--- src/rtl/serial_subtractor_pkg.sv ---
// rtl/serial_subtractor_pkg.sv - shared FSM state type and sizing helper for the serial subtractor
package serial_subtractor_pkg;

  typedef enum logic [1:0] {
    IDLE  = 2'd0,
    SHIFT = 2'd1,
    DONE  = 2'd2
  } state_e;

  function automatic int clog2(input int value);
    int r;
    int x;
    r = 0;
    x = value - 1;
    while (x > 0) begin
      r = r + 1;
      x = x >> 1;
    end
    return r;
  endfunction

endpackage

--- src/rtl/full_subtractor.sv ---
// rtl/full_subtractor.sv - single-bit combinational full-subtractor cell
module full_subtractor (
  input  logic a,
  input  logic b,
  input  logic bin,
  output logic d,
  output logic bout
);

  assign d    = a ^ b ^ bin;
  assign bout = (~a & b) | (~(a ^ b) & bin);

endmodule

--- src/rtl/serial_subtractor.sv ---
// rtl/serial_subtractor.sv - bit-serial a - b - bin, LSB first, through one full-subtractor cell
module serial_subtractor
  import serial_subtractor_pkg::*;
#(
  parameter int WIDTH = 4
) (
  input  logic             clk,
  input  logic             rst_n,
  input  logic             in_valid,
  output logic             in_ready,
  input  logic [WIDTH-1:0] a,
  input  logic [WIDTH-1:0] b,
  input  logic             bin,
  output logic             out_valid,
  input  logic             out_ready,
  output logic [WIDTH-1:0] diff,
  output logic             bout,
  output logic             ovf
);

  localparam int CW = clog2(WIDTH) + 1;
  localparam logic [CW-1:0] LAST = CW'(WIDTH - 1);

  state_e           state_q, state_d;
  logic [WIDTH-1:0] a_sh_q, a_sh_d, b_sh_q, b_sh_d, diff_q, diff_d;
  logic [CW-1:0]    cnt_q, cnt_d;
  logic             brw_q, brw_d, bout_q, bout_d, msb_q, msb_d;
  logic             rdy_q, rdy_d, vld_q, vld_d;
  logic             cell_d, cell_b;
  logic             accept;

  full_subtractor u_cell (
    .a    (a_sh_q[0]),
    .b    (b_sh_q[0]),
    .bin  (brw_q),
    .d    (cell_d),
    .bout (cell_b)
  );

  // rdy_q stays low through reset and the first edge after it, so accept needs both
  assign accept = (state_q == IDLE) && rdy_q && in_valid;

  always_ff @(posedge clk or negedge rst_n) begin
    if (!rst_n) begin
      state_q <= IDLE;
    end else begin
      state_q <= state_d;
    end
  end

  always_comb begin
    state_d = state_q;
    case (state_q)
      IDLE:    if (accept) state_d = SHIFT;
      SHIFT:   if (cnt_q == LAST) state_d = DONE;
      DONE:    if (out_ready) state_d = IDLE;
      default: state_d = IDLE;
    endcase
  end

  always_comb begin
    a_sh_d = a_sh_q;
    b_sh_d = b_sh_q;
    diff_d = diff_q;
    cnt_d  = cnt_q;
    brw_d  = brw_q;
    bout_d = bout_q;
    msb_d  = msb_q;
    rdy_d  = (state_d == IDLE);
    vld_d  = (state_d == DONE);
    case (state_q)
      IDLE: begin
        if (accept) begin
          a_sh_d = a;
          b_sh_d = b;
          cnt_d  = '0;
          brw_d  = bin;
          bout_d = 1'b0;
          msb_d  = 1'b0;
        end
      end
      SHIFT: begin
        a_sh_d = a_sh_q >> 1;
        b_sh_d = b_sh_q >> 1;
        diff_d = {cell_d, diff_q[WIDTH-1:1]};
        brw_d  = cell_b;
        cnt_d  = cnt_q + CW'(1);
        if (cnt_q == LAST) begin
          msb_d  = brw_q;
          bout_d = cell_b;
        end
      end
      default: ;
    endcase
  end

  always_ff @(posedge clk or negedge rst_n) begin
    if (!rst_n) begin
      a_sh_q <= '0;
      b_sh_q <= '0;
      diff_q <= '0;
      cnt_q  <= '0;
      brw_q  <= 1'b0;
      bout_q <= 1'b0;
      msb_q  <= 1'b0;
      rdy_q  <= 1'b0;
      vld_q  <= 1'b0;
    end else begin
      a_sh_q <= a_sh_d;
      b_sh_q <= b_sh_d;
      diff_q <= diff_d;
      cnt_q  <= cnt_d;
      brw_q  <= brw_d;
      bout_q <= bout_d;
      msb_q  <= msb_d;
      rdy_q  <= rdy_d;
      vld_q  <= vld_d;
    end
  end

  assign in_ready  = rdy_q;
  assign out_valid = vld_q;
  assign diff      = diff_q;
  assign bout      = bout_q;
  assign ovf       = msb_q ^ bout_q;

endmodule

--- config.mk ---
export PLATFORM = asap7
export DESIGN_NAME = serial_subtractor
export DESIGN_NICKNAME = d
export VERILOG_FILES = /design/src/rtl/serial_subtractor_pkg.sv /design/src/rtl/full_subtractor.sv /design/src/rtl/serial_subtractor.sv
export SDC_FILE = /design/constraint.sdc
export NUM_CORES = 1
export LEC_CHECK = 0
export ABC_AREA = 1
export BUFFER_PORTS_ARGS = -buffer_cell BUFx2_ASAP7_75t_R
export CAP_MARGIN = 20
export CORE_MARGIN = 1
export CORE_UTILIZATION = 50
export CORNER = TC
export DETAILED_ROUTE_END_ITERATION = 12
export PLACE_DENSITY = 0.76
export SLEW_MARGIN = 30
export SYNTH_ARGS = -nofsm -noshare
export SYNTH_HDL_FRONTEND = slang
export SYNTH_SLANG_ARGS = --single-unit
--- constraint.sdc ---
# times in ps, capacitances in fF
create_clock -name clk -period 175 [get_ports clk]
set_input_delay 35 -clock clk [delete_from_list [all_inputs] [get_ports clk]]
set_output_delay 35 -clock clk [all_outputs]
set_load 5 [all_outputs]
# ---- After elaboration in Yosys (flattened, before gate mapping)
# Cells that the tools add are included.
dict set report classes {
  n_eq_ne 6
  addsub 1
  n_bitwise 8
  n_mux 17
  n_reduce_logical 7
}
# cell n
set ops {}
lappend ops {{$pmux 4 s2} 2}
lappend ops {{$mux 4} 2}
lappend ops {{$mux 2} 3}
lappend ops {{$pmux 1 s2} 3}
lappend ops {{$pmux 2 s3} 1}
lappend ops {{$pmux 3 s2} 1}
lappend ops {{$eq 2x2->1 const B} 2}
lappend ops {{$logic_not 2->1} 2}
lappend ops {{$mux 1} 4}
lappend ops {{$ne 2x2->1 const B} 2}
lappend ops {{$add 3x1->3 const B} 1}
lappend ops {{$eq 3x2->1 const B} 1}
lappend ops {{$mux 3} 1}
lappend ops {{$reduce_and 3->1} 1}
lappend ops {{$xor 1x1->1} 3}
lappend ops {{$and 1x1->1} 2}
lappend ops {{$eq 2x1->1 const B} 1}
lappend ops {{$logic_and 1x1->1} 2}
lappend ops {{$not 1->1} 2}
lappend ops {{$reduce_and 2->1} 1}
lappend ops {{$reduce_bool 2->1} 1}
lappend ops {{$or 1x1->1} 1}
dict set report totals {
  wordCells 49
  inputBits 13
  out_inout_bits 8
  ff_bits 22
}

# ---- Longest topological paths before layout
# Gate-level depths: netlist of run 1.
dict set report logic_depth {
  word_depth 6
  mapped_depth 6
  ltp_nobuf 5
}

# ---- Hierarchy
# From an unflattened synthesis of run 1, not the netlist that was laid out.
dict set report hier_totals {
  cells_unflattened 116
  hier_area_um2 16.636
}
# mod instances area_per_inst_um2 cells_per_inst seq_area_each_um2
set modules_own_cells {}
lappend modules_own_cells {serial_subtractor 1 16.286 113 7.961}
lappend modules_own_cells {full_subtractor 1 0.350 3 0.000}

# ---- Worst setup path after synthesis of run 1
# Ideal clock, no wire load.
dict set report synth_path {
  path_type {reg2reg}
  start {register rdy_q, in the netlist in_ready}
  end {register a_sh_q[0]}
  n_path_buf 1
  stages_incl_launch_ff 7
  arrival_time_ps 178.7
  setup_slack_ps -32.2
  setup_time_ps 28.5
  required_ps 146.5
  period_less_slack_ps 207.2
  cell_sequence {DFFASRHQNx1 -> INVx1 -> NAND2x1 -> NOR2x1 -> BUFx3 -> AOI21x1 -> OAI21x1}
}
dict set report synth_between {
  elab_chain_cells 4
}
# item line_no
set synth_lines {}
lappend synth_lines {{from (decl)} serial_subtractor.sv:28} ;# logic rdy_q, rdy_d, vld_q, vld_d;
lappend synth_lines {{from (signal assigned)} serial_subtractor.sv:116} ;# rdy_q <= rdy_d;
lappend synth_lines {{$logic_and 1x1->1 (2 in a row)} serial_subtractor.sv:41} ;# assign accept = (state_q == IDLE) && rdy_q && in_valid;
lappend synth_lines {{$ne 2x2->1 (no line)} n/a}
lappend synth_lines {{$reduce_and 2->1 (no line)} n/a}
lappend synth_lines {{to (signal assigned)} serial_subtractor.sv:109} ;# a_sh_q <= a_sh_d;
lappend synth_lines {{to (decl)} serial_subtractor.sv:25} ;# logic [WIDTH-1:0] a_sh_q, a_sh_d, b_sh_q, b_sh_d, diff_q, diff_d;
# No other way between the ends.
# A chain may end at the register's enable or synchronous reset.

# ---- Final worst setup path of run 1
dict set report layout_path {
  start {register state_q[1]}
  end {register cnt_q[2]}
}
dict set report layout_between {
  elab_chain_cells 5
  elab_cells_between_ends 8
  classes_between {eq/ne (2); mux (1); reduce/logical (5)}
}
# item line_no
set layout_lines {}
lappend layout_lines {{from (decl)} serial_subtractor.sv:24} ;# state_e state_q, state_d;
lappend layout_lines {{from (signal assigned)} serial_subtractor.sv:47} ;# state_q <= state_d;
lappend layout_lines {{$logic_not 2->1} {serial_subtractor.sv:41, serial_subtractor.sv:71}}
lappend layout_lines {{$logic_and 1x1->1 (2 in a row)} serial_subtractor.sv:41}
lappend layout_lines {{$ne 2x2->1 (no line)} n/a}
lappend layout_lines {{$reduce_and 2->1 (no line)} n/a}
lappend layout_lines {{to (signal assigned)} serial_subtractor.sv:112} ;# cnt_q <= cnt_d;
lappend layout_lines {{to (decl)} serial_subtractor.sv:26} ;# logic [CW-1:0] cnt_q, cnt_d;
# Parallel ways exist; a longest one is shown, timed or not.

==> impl_results.md, run 1 <==
* Global Route Usage Sum at 6.72%
* CP max stage delay at 72 ps
* Clock Root Buffer: BUFx2_ASAP7_75t_R
* Clock tree skew after final layout at 4.80 ps
* Ys flop type: DFFASRHQNx1_ASAP7_75t_R
* Last weighted congestion value of the routability-driven placer at 0.470
* Failing checks: setup timing
* Final count of negative-setup-slack endpoints at 29
* Worst-case register-to-register setup slack at -39 ps
* Result of the run: finished with violations
* Logic depth of the worst setup path including buffers at 7
* Most prevalent standard cell on the critical path: BUFx6f_ASAP7_75t_R
* Final hold viol count at 0
* Detail Placement HPWL at 218 um
* Number of levels the H-tree was split into at 1
* Number of buffers added by the clock tree synthesis step at 3
* First-pass GRT wire length at 511 um
* Critical Path Source Type: register
* Worst setup path category: register to register
* Capture point of the worst path: cnt_q[2]$_DFFE_PN0P_
* Clock-pin slew of the registers on the worst-case setup and hold paths at 36 ps
* Series of cell instances along the critical path: BUFx6f, BUFx6f, NAND2x2, BUFx6f, INVx8, NAND2x2, NAND2x1
* Worst setup path startpoint: state_q[1]$_DFF_PN0_
* Top area cells in the synthesized netlist: DFFASRHQNx1_ASAP7_75t_R, OAI21x1_ASAP7_75t_R, NOR2x1_ASAP7_75t_R, AOI21x1_ASAP7_75t_R, NAND2x1_ASAP7_75t_R
* Die Span Y at 7.63 um
* WP buf/inv at 4
* Starting density of the core at 52.8%
* CTS Buffer Depth at 2
* Count of unique library cells instantiated by Yosys at 23
* Rows at 20
* Slew headroom at 72.1%
* Final core area utilization at 79.7%
* RR Startpoint: state_q[1]$_DFF_PN0_
* Synth top area share at 50.2%
* Vias at 1,169
* DR DRC count at 0
* Leakage power total at 18.5 nW
* Iteration count of the initial detailed-routing pass at 4
* Max_cap viols at 0
* Sequential cell area fraction in the yosys report at 50.2%
* TNS Setup at -816 ps
* Layout Area Growth over Synthesis at 50.8%
* Ys async rst share at 100%
* Vias in the first global route at 1,173
* Slew of the pin with the lowest slew margin at 89.4 ps
* Net count of the finished layout at 193
* Count of cells along the worst register-to-register path at 7
* Worst hold-check path type: input port to register
* Post-Synthesis Cells at 105
* Die area at 58.2 um^2
* CTS Sinks at 21
* Die span in x at 7.63 um
* Max FO, Critical Path at 5
* Final setup slack of the worst path at -39.4 ps
* Routed Antenna Nets at 0
* Number of filler cells placed in the layout at 122
* 1st-iter DRT viols at 8
* Cell area after synthesis at 15.9 um^2
* Worst flop-to-flop path endpoint: cnt_q[2]$_DFFE_PN0P_
* Clk Latency, worst-skew pair at 48 ps
* TritonCTS clock tree: built
* Number of max-slew violations in the final report at 0
* Number of antenna diodes at 0
* Critical Path RT at 206 ps
* Post-Route WL at 283 um
* Vias per cell at 5.36
* Period Utilization, post-route at 123%
* Crit path time final at 214 ps
* Unrepaired setup endpoints after global routing: yes
* Maximum number of pins on one net before global-route repair at 22
* Total of flip-flops plus latches after synthesis at 21
* Number of warnings issued by yosys at 1
* Number of I/O port buffers at 20
* Endpoint class of the critical path: register
* Count of boundary I/O pins at 21
* Critical Path AT at 246 ps
* Syn Area/Cell at 0.151 um^2
* Top delay family on crit path: buffers and inverters
* Wire length per cell at 1.30 um
* Remaining global-route overflow at 0
* Placeable core area at 30.0 um^2
* Cell type with the highest aggregate area in the netlist: DFFASRHQNx1_ASAP7_75t_R
* Share of post-route cells with drive strength above 1 at 47.8%
* Min Hold Slack at 1.45 ps
* Peak VDD IR at 24,800 uV
* Fmax at 4660 MHz
* Sum of internal, switching and leakage power at 1.00 mW
* Cell Pwr Density at 41,800 nW/um^2
* Crit path max-delay cell type: DFFASRHQNx1_ASAP7_75t_R
-- per-stage QoR --
stage / instance area [um^2] / setup slack, ps / instances
after floorplan: 17.0 / -21.3 / 125
final: 23.9 / -39.4 / 218
after CTS: 23.6 / -37.4 / 215
after detailed placement: 20.6 / -22.0 / 194
after global routing: 23.9 / -46.1 / 218
after global placement: 20.6 / -19.3 / 194
-- cell usage after synthesis (2+ instances only) --
master,count
INVx1_ASAP7_75t_R,14
NAND3x1_ASAP7_75t_R,2
OA21x2_ASAP7_75t_R,2
NOR2x1_ASAP7_75t_R,15
DFFASRHQNx1_ASAP7_75t_R,21
AO21x1_ASAP7_75t_R,2
AND3x1_ASAP7_75t_R,2
BUFx6f_ASAP7_75t_R,2
INVx2_ASAP7_75t_R,2
AO21x2_ASAP7_75t_R,3
OAI21x1_ASAP7_75t_R,15
NAND2x1_ASAP7_75t_R,8
AOI21x1_ASAP7_75t_R,7
-- layer usage --
layer  wire length, um  part of all wire [%]  GRT usage (%)
M4                  19                   6.7           2.33
M6                   0                     0              0
M5                  10                   3.5           2.24
M7                   0                     0              0
M3                 152                    54           14.6
M2                 100                    35           13.6
-- kinds of logic after synthesis --
| kind of cell | synth area share [%] |
|---|---|
| other | 0.276 |
| and+or+nand+nor | 18.8 |
| xor gates and xnor gates | 1.01 |
| DFF | 50.2 |
| AOI/OAI and AO/OA | 20.5 |
| adders and majority gates | 1.29 |
| buffers and inverters | 7.90 |
-- sequential cells by signal, indices dropped and copies added (netlist names) --
signal and count:
a_sh_q 4, b_sh_q 4, diff 4, cnt_q 3, state_q 2, bout 1
brw_q 1, in_ready 1, msb_q 1
-- how the worst min path moves through the flow --
stage          startpoint                     to  slack, ps  depth (start not counted)
2_1_floorplan       rst_n  a_sh_q[0]$_DFFE_PN0P_         14                          0
3_3_place_gp        rst_n    diff[0]$_DFFE_PN0P_         51                          1
3_5_place_dp        rst_n    diff[1]$_DFFE_PN0P_         51                          1
4_1_cts              a[0]  a_sh_q[0]$_DFFE_PN0P_        0.9                          3
5_1_grt              a[1]  a_sh_q[1]$_DFFE_PN0P_        0.4                          3
6_report             a[1]  a_sh_q[1]$_DFFE_PN0P_          1                          3
-- worst min-delay path: stages --
cell and delay [ps]:
BUFx2_ASAP7_75t_R 16, AOI21x1_ASAP7_75t_R 11, OAI21x1_ASAP7_75t_R 8
-- final cells by class --
type	count	area [um^2]	share of cell area [%]
repair buffers	52	4.96	20.7
clock buffers	4	0.423	1.77
tie cells	21	0.919	3.84
inverters	17	0.933	3.90
well taps	40	1.17	4.88
repair inverters	1	0.0583	0.244
multi-input cells	62	7.51	31.4
flip-flops and latches	21	7.96	33.3
-- cells in the final DEF (no fill, tap or decap), drive strengths merged --
cell type,count
BUF,56
DFFASRHQN,21
TIEHI,21
INV,18
OAI21,15
NOR2,15
NAND2,9
AOI21,7
AO21,5
AND3,2
OA21,2
NAND3,2
OR2,1
NOR3,1
XOR2,1
AND2,1
FA,1
-- where the power goes --
group | total, mW | internal [mW] | switching [mW]
combinational | 0.644 | 0.297 | 0.347
clock | 0.0863 | 0.0417 | 0.0447
sequential | 0.269 | 0.216 | 0.0530
total | 1.00 | 0.555 | 0.445
-- what timing repair did --
| item | in CTS | in global routing |
|---|---|---|
| gates resized for setup | 36 | 2 |
| hold buffers | 6 | 2 |
| gates cloned | 2 | 0 |
| setup buffers | 9 | 1 |
| pin swaps | 7 | 4 |
| endpoints found under the hold margin | 26 | 2 |
| endpoints found under the setup margin | 29 | 29 |
No activity file was read; power rests on OpenSTA's default activity.
==> inputs of run 2 (changes only) <==
--- a/config.mk
+++ b/config.mk
@@ -9,10 +9,11 @@
 export BUFFER_PORTS_ARGS = -buffer_cell BUFx2_ASAP7_75t_R
 export CAP_MARGIN = 20
 export CORE_MARGIN = 1
-export CORE_UTILIZATION = 50
+export CORE_UTILIZATION = 55
 export CORNER = TC
 export DETAILED_ROUTE_END_ITERATION = 12
-export PLACE_DENSITY = 0.76
+export MAX_ROUTING_LAYER = M5
+export PLACE_DENSITY = 0.79
 export SLEW_MARGIN = 30
 export SYNTH_ARGS = -nofsm -noshare
 export SYNTH_HDL_FRONTEND = slang
==> constraint.sdc (replaced) <==
# times in ps, capacitances in fF
create_clock -name clk -period 210 [get_ports clk]
set_input_delay 42 -clock clk [delete_from_list [all_inputs] [get_ports clk]]
set_output_delay 42 -clock clk [all_outputs]
set_load 5 [all_outputs]
==> run 2 against run 1 <==
The run still ends with setup timing unresolved. Critical path type is now register to output port. Routed wire length fell by 5.3%. Core utilization down 2.9 points. Setup slack gained 25 ps. Combinational power is 35% lower. Register-to-register slack better by 48 ps. Highest routed layer unchanged. Worst hold slack better by 7.1 ps. Die area shrank 6.7%. Global-route usage rose by 1.9 points. Largest power group unchanged.
==> impl_results.md, run 2 (synthesis gave the netlist of run 1 again) <==
* Share of post-route cells with drive strength above 1 at 32.5%
* P_sw at 318 uW
* Sum of internal, switching and leakage power at 711 uW
* Hold path start: b[2]
* Hold Path Sink: b_sh_q[2]$_DFFE_PN0P_
* TritonCTS clock tree: built
* Number of levels the H-tree was split into at 1
* Min Hold Slack at 8.54 ps
* Worst-case register-to-register setup slack at 8 ps
* Leakage power total at 14.2 nW
* First-pass GRT wire length at 442 um
* Final setup slack of the worst path at -14.0 ps
* Crit path max-delay cell type: DFFASRHQNx1_ASAP7_75t_R
* Cell Pwr Density at 34,100 nW/um^2
* Result of the run: finished with violations
* Last weighted congestion value of the routability-driven placer at 0.560
* CP max stage delay at 74 ps
* Wire length per cell at 1.35 um
* Post-detailed-placement cell area at 19.6 um^2
* Max FO, Critical Path at 3
* Routed Antenna Nets at 0
* CTS Buffer Depth at 2
* Final core area utilization at 76.7%
* Count of cells along the worst register-to-register path at 6
* Critical Path Source Type: register
* Global Route Usage Sum at 8.58%
* WP buf/inv at 1
* Count of boundary I/O pins at 21
* Hold path depth at 3
* 1st-iter DRT viols at 18
* Proportion of power drawn by combinational gates at 58.6%
* Number of I/O port buffers at 20
* Slew of the pin with the lowest slew margin at 90.0 ps
* Critical Path AT at 182 ps
* Maximum number of pins on one net before global-route repair at 22
* Worst setup slack after placement at 8.80 ps
* Number of antenna diodes at 0
* Vias per cell at 5.30
* Part of the total power dissipated in sequential elements at 31.5%
* Total length of routed M3 wires at 143 um
* Internal portion of total power at 394 uW
* Count of non-filler cells in the finished layout at 198
* Number of buffers added by the clock tree synthesis step at 3
* Sw Ratio at 44.7%
* Final count of negative-setup-slack endpoints at 1
* DR DRC count at 0
* Worst flop-to-flop path endpoint: a_sh_q[2]$_DFFE_PN0P_
* Placeable core area at 27.1 um^2
* Clock tree skew after final layout at 3.70 ps
* Detail Placement HPWL at 202 um
* Net count of the finished layout at 175
* Clock-pin slew of the registers on the worst-case setup and hold paths at 35 ps
* Starting density of the core at 58.4%
* Register area at 7.96 um^2
* Die Span Y at 7.37 um
* Total area of multi-input combinational cells at 6.60 um^2
* Clk Latency, worst-skew pair at 47 ps
* Crit path time final at 224 ps
* Post-Route WL at 268 um
* Clock Root Buffer: BUFx2_ASAP7_75t_R
* Sum of M4 wire segment lengths after detailed routing at 24 um
* Slew headroom at 71.9%
* Number of filler cells placed in the layout at 147
* Final hold viol count at 0
* RR Startpoint: state_q[0]$_DFF_PN0_
* Die area at 54.3 um^2
* Rows at 19
* Worst setup path category: register to output port
* Vias at 1,050
* Worst hold-check path type: input port to register
* Critical Path RT at 168 ps
* Iteration count of the initial detailed-routing pass at 2
* Clock network power share at 9.9%
* Fmax at 4460 MHz
* Commonest cells after routing, fill and taps aside: DFFASRHQNx1_ASAP7_75t_R, TIEHIx1_ASAP7_75t_R, BUFx2_ASAP7_75t_R
* Failing checks: setup timing
* Post-route standard cell area excluding fillers at 20.8 um^2
* CTS Sinks at 21
* TNS Setup at -14.0 ps
* Unrepaired setup endpoints after global routing: yes
* Detailed-routing wirelength on M2 at 91 um
* Vias in the first global route at 1,045
* Peak VDD IR at 16,900 uV
* Layout Area Growth over Synthesis at 31.3%
* Period Utilization, post-route at 107%
* Endpoint class of the critical path: output port
* Top delay family on crit path: flip-flops
* Number of max-slew violations in the final report at 0
* Top Metal Used: M5
* Placed Instances at 187
* Series of cell instances along the critical path: XOR2x2, BUFx6f
* Remaining global-route overflow at 0
* Die span in x at 7.37 um
* Max_cap viols at 0
==> run 2: layout make-up <==
class / instances / share of cell area (%)
timing repair buffer: 35 / 14.4
tap: 38 / 5.32
multi-input combinational: 62 / 31.7
sequential: 21 / 38.2
clock buffer: 4 / 2.03
tie: 21 / 4.41
inverter: 17 / 3.92
==> run 2: worst max-delay path by stage <==
stage                                    start                     to  cells after the start
after CTS                     bout$_DFFE_PN0P_                    ovf                      2
after global placement    state_q[0]$_DFF_PN0_  b_sh_q[0]$_DFFE_PN0P_                      6
after detailed placement  state_q[0]$_DFF_PN0_  b_sh_q[2]$_DFFE_PN0P_                      6
after floorplan             in_ready$_DFF_PN0_  a_sh_q[0]$_DFFE_PN0P_                      6
final                         bout$_DFFE_PN0P_                    ovf                      2
after global routing          bout$_DFFE_PN0P_                    ovf                      2
==> run 2: worst register-to-register path, stage by stage (launching register included) <==
cell	delay [ps]
DFFASRHQNx1_ASAP7_75t_R	71
INVx2_ASAP7_75t_R	21
NAND2x2_ASAP7_75t_R	24
BUFx3_ASAP7_75t_R	32
NOR2x1_ASAP7_75t_R	13
AOI21x1_ASAP7_75t_R	13
OAI21x1_ASAP7_75t_R	9
==> run 2: per-layer routing <==
metal | GRT usage, % | vias up
M2 | 13.5 | 559
M5 | 2.69 | 0
M4 | 2.15 | 17
M3 | 13.9 | 61
M7 | - | -
M6 | - | 0
M1 | - | 413
==> run 2: repair_timing <==
item	in CTS	in global routing
setup endpoints to repair	3	10
setup buffers	1	5
resized for setup	8	2
hold buffers	1	0
hold endpoints to repair	7	0
pin swaps	1	1
==> run 2: power by group through the flow <==
stage | combinational [mW] | sequential, mW | clock, mW
2_1_floorplan | 0.308 | 0.221 | 0
3_3_place_gp | 0.368 | 0.230 | 0
3_5_place_dp | 0.374 | 0.231 | 0
4_1_cts | 0.394 | 0.225 | 0.0713
5_1_grt | 0.435 | 0.227 | 0.0741
6_report | 0.417 | 0.224 | 0.0702
==> inputs of run 3 (changes only) <==
--- a/config.mk
+++ b/config.mk
@@ -8,7 +8,6 @@
 export ABC_AREA = 1
 export BUFFER_PORTS_ARGS = -buffer_cell BUFx2_ASAP7_75t_R
 export CAP_MARGIN = 20
-export CORE_MARGIN = 1
 export CORE_UTILIZATION = 55
 export CORNER = TC
 export DETAILED_ROUTE_END_ITERATION = 12
==> constraint.sdc (replaced) <==
# times in ps, capacitances in fF
create_clock -name clk -period 220 [get_ports clk]
set_input_delay 44 -clock clk [delete_from_list [all_inputs] [get_ports clk]]
set_output_delay 44 -clock clk [all_outputs]
set_load 5 [all_outputs]
==> run 3 against run 2 <==
The run still ends with setup timing unresolved. Global-route usage down 0.39 points. Sequential power down 5%. Via count down 2.5%. Critical endpoint unchanged. Largest cell class unchanged.
==> impl_results.md, run 3 (synthesis gave the netlist of run 1 again) <==
* Result of the run: finished with violations
* Failing checks: setup timing
* Post-detailed-placement cell area at 19.3 um^2
* TritonCTS clock tree: built
* P_sw at 298 uW
* Die Span Y at 7.37 um
* Clk Latency, worst-skew pair at 47 ps
* Leading cell type in the layout, fill and taps excluded: BUFx2_ASAP7_75t_R
* Period Utilization, post-route at 100%
* Critical Path RT at 176 ps
* Count of cells along the worst register-to-register path at 6
* Series of cell instances along the critical path: XOR2x2, BUFx6f
* Worst flop-to-flop path endpoint: b_sh_q[2]$_DFFE_PN0P_
* Capture point of the worst path: ovf
* Cell Pwr Density at 31,700 nW/um^2
* Post-Route WL at 253 um
* Clock-pin slew of the registers on the worst-case setup and hold paths at 34 ps
* Internal portion of total power at 349 uW
* Final count of negative-setup-slack endpoints at 1
* Worst setup path category: register to output port
* Final hold viol count at 0
* Leakage power total at 13.7 nW
* Remaining global-route overflow at 0
* Vias in the first global route at 1,000
* Die span in x at 7.37 um
* DR DRC count at 0
* Critical Path AT at 177 ps
* Die area at 54.3 um^2
* Vias per cell at 5.28
* RR Startpoint: state_q[1]$_DFF_PN0_
* Sw Ratio at 46.1%
* Worst setup path startpoint: msb_q$_DFFE_PN0P_
* Min Hold Slack at 10.9 ps
* WP buf/inv at 1
* Clock Root Buffer: BUFx2_ASAP7_75t_R
* Count of boundary I/O pins at 21
* Vias at 1,024
* Proportion of power drawn by combinational gates at 59.0%
* Crit path time final at 221 ps
* Crit path max-delay cell type: DFFASRHQNx1_ASAP7_75t_R
* Fmax at 4530 MHz
* Routed Antenna Nets at 0
* Starting density of the core at 58.4%
* Part of the total power dissipated in sequential elements at 33.0%
* Maximum number of pins on one net before global-route repair at 22
* Logic depth of the worst setup path including buffers at 2
* Slew headroom at 71.9%
* Global Route Usage Sum at 8.19%
* Number of levels the H-tree was split into at 1
* Max_cap viols at 0
* Net count of the finished layout at 171
* Slew of the pin with the lowest slew margin at 89.9 ps
* Commonest cells after routing, fill and taps aside: BUFx2_ASAP7_75t_R, DFFASRHQNx1_ASAP7_75t_R, TIEHIx1_ASAP7_75t_R
* Last weighted congestion value of the routability-driven placer at 0.559
* Final setup slack of the worst path at -0.746 ps
* Share of post-route cells with drive strength above 1 at 31.4%
* Number of antenna diodes at 0
* Placeable core area at 27.1 um^2
* CTS Sinks at 21
* Number of I/O port buffers at 20
* Top delay family on crit path: flip-flops
* Unrepaired setup endpoints after global routing: yes
* Layout Area Growth over Synthesis at 28.6%
* Detail Placement HPWL at 194 um
* CTS Buffer Depth at 2
* Endpoint class of the critical path: output port
* First-pass GRT wire length at 418 um
* Worst-case register-to-register setup slack at 15 ps
* Worst hold-check path type: input port to register
* Rows at 19
* Max FO, Critical Path at 2
* Clock network power share at 8.0%
* Iteration count of the initial detailed-routing pass at 2
* Clock tree skew after final layout at 3.95 ps
* Critical Path Source Type: register
* 1st-iter DRT viols at 14
* Post-route standard cell area excluding fillers at 20.4 um^2
* Number of max-slew violations in the final report at 0
* Number of buffers added by the clock tree synthesis step at 3
* CP max stage delay at 70 ps
* Wire length per cell at 1.30 um
* Peak VDD IR at 14,200 uV
[run 3: cell count changes in the layout (fill, tap and decap cells not counted)]
cell                previous run  this run
BUFx3_ASAP7_75t_R             16         9
BUFx2_ASAP7_75t_R             19        22
BUFx10_ASAP7_75t_R             1         0
BUFx6f_ASAP7_75t_R             3         4
INVx1_ASAP7_75t_R             13        12
INVx2_ASAP7_75t_R              3         4
[run 3: layer usage]
metal  routed length, um  global-route usage [%]  vias up
M1                     -                       -      405
M2                    96                    13.8      557
M3                   120                    12.2       45
M4                    19                    2.00       17
M5                    16                    3.02        0
M6                     0                       -        0
M7                     0                       -        -
[run 3: final cells by class]
cell class	instances	area, um^2
clock buffers	4	0.292
tie cells	21	0.919
fillers	137	6.75
inverters	17	0.831
well taps	38	1.11
repair buffers	31	2.68
flip-flops and latches	21	7.96
multi-input cells	62	6.60
[run 3: timing repair]
item / in CTS / in global routing
resized for setup: 6 / 5
pin swaps: 1 / 1
setup buffers: 4 / 1
hold endpoints to repair: 0 / 3
hold buffers: 0 / 1
endpoints found under the setup margin: 2 / 4
[run 3: tightest hold or removal path: cells and delay by family]
family / cells / cell delay [ps]
AO/OA/AOI/OAI: 2 / 18
buffers and inverters: 1 / 16
[run 3: power by group through the flow]
stage               Combinational [mW]  Clock (mW)  Sequential (mW)
detailed placement               0.344           0            0.221
CTS                              0.371      0.0527            0.214
global route                     0.397      0.0558            0.216
global placement                 0.340           0            0.219
finish                           0.381      0.0517            0.213
floorplan                        0.294           0            0.211
[run 3: worst min-delay path by stage]
stage / slack (ps) / depth (start not counted) / start / end
after floorplan: 23 / 0 / rst_n / a_sh_q[0]$_DFFE_PN0P_
after global placement: 57 / 1 / b_sh_q[0]$_DFFE_PN0P_ / b_sh_q[0]$_DFFE_PN0P_
after detailed placement: 58 / 1 / b_sh_q[0]$_DFFE_PN0P_ / b_sh_q[0]$_DFFE_PN0P_
after CTS: 2 / 1 / rst_n / cnt_q[1]$_DFFE_PN0P_
after global routing: 9 / 3 / b[2] / b_sh_q[2]$_DFFE_PN0P_
final: 11 / 3 / b[1] / b_sh_q[1]$_DFFE_PN0P_
[run 3: per-stage QoR]
stage / setup TNS [ps] / worst slack [ps] / cells / total power [mW] / util, %
global placement: 0 / 20.3 / 184 / 0.559 / 71.3
detailed placement: 0 / 17.3 / 184 / 0.565 / 71.3
floorplan: 0 / 12.8 / 125 / 0.504 / -
finish: -0.746 / -0.746 / 194 / 0.647 / 75.1
global route: -7.66 / -7.22 / 194 / 0.669 / 75.1
CTS: -2.89 / -2.89 / 192 / 0.638 / 74.1
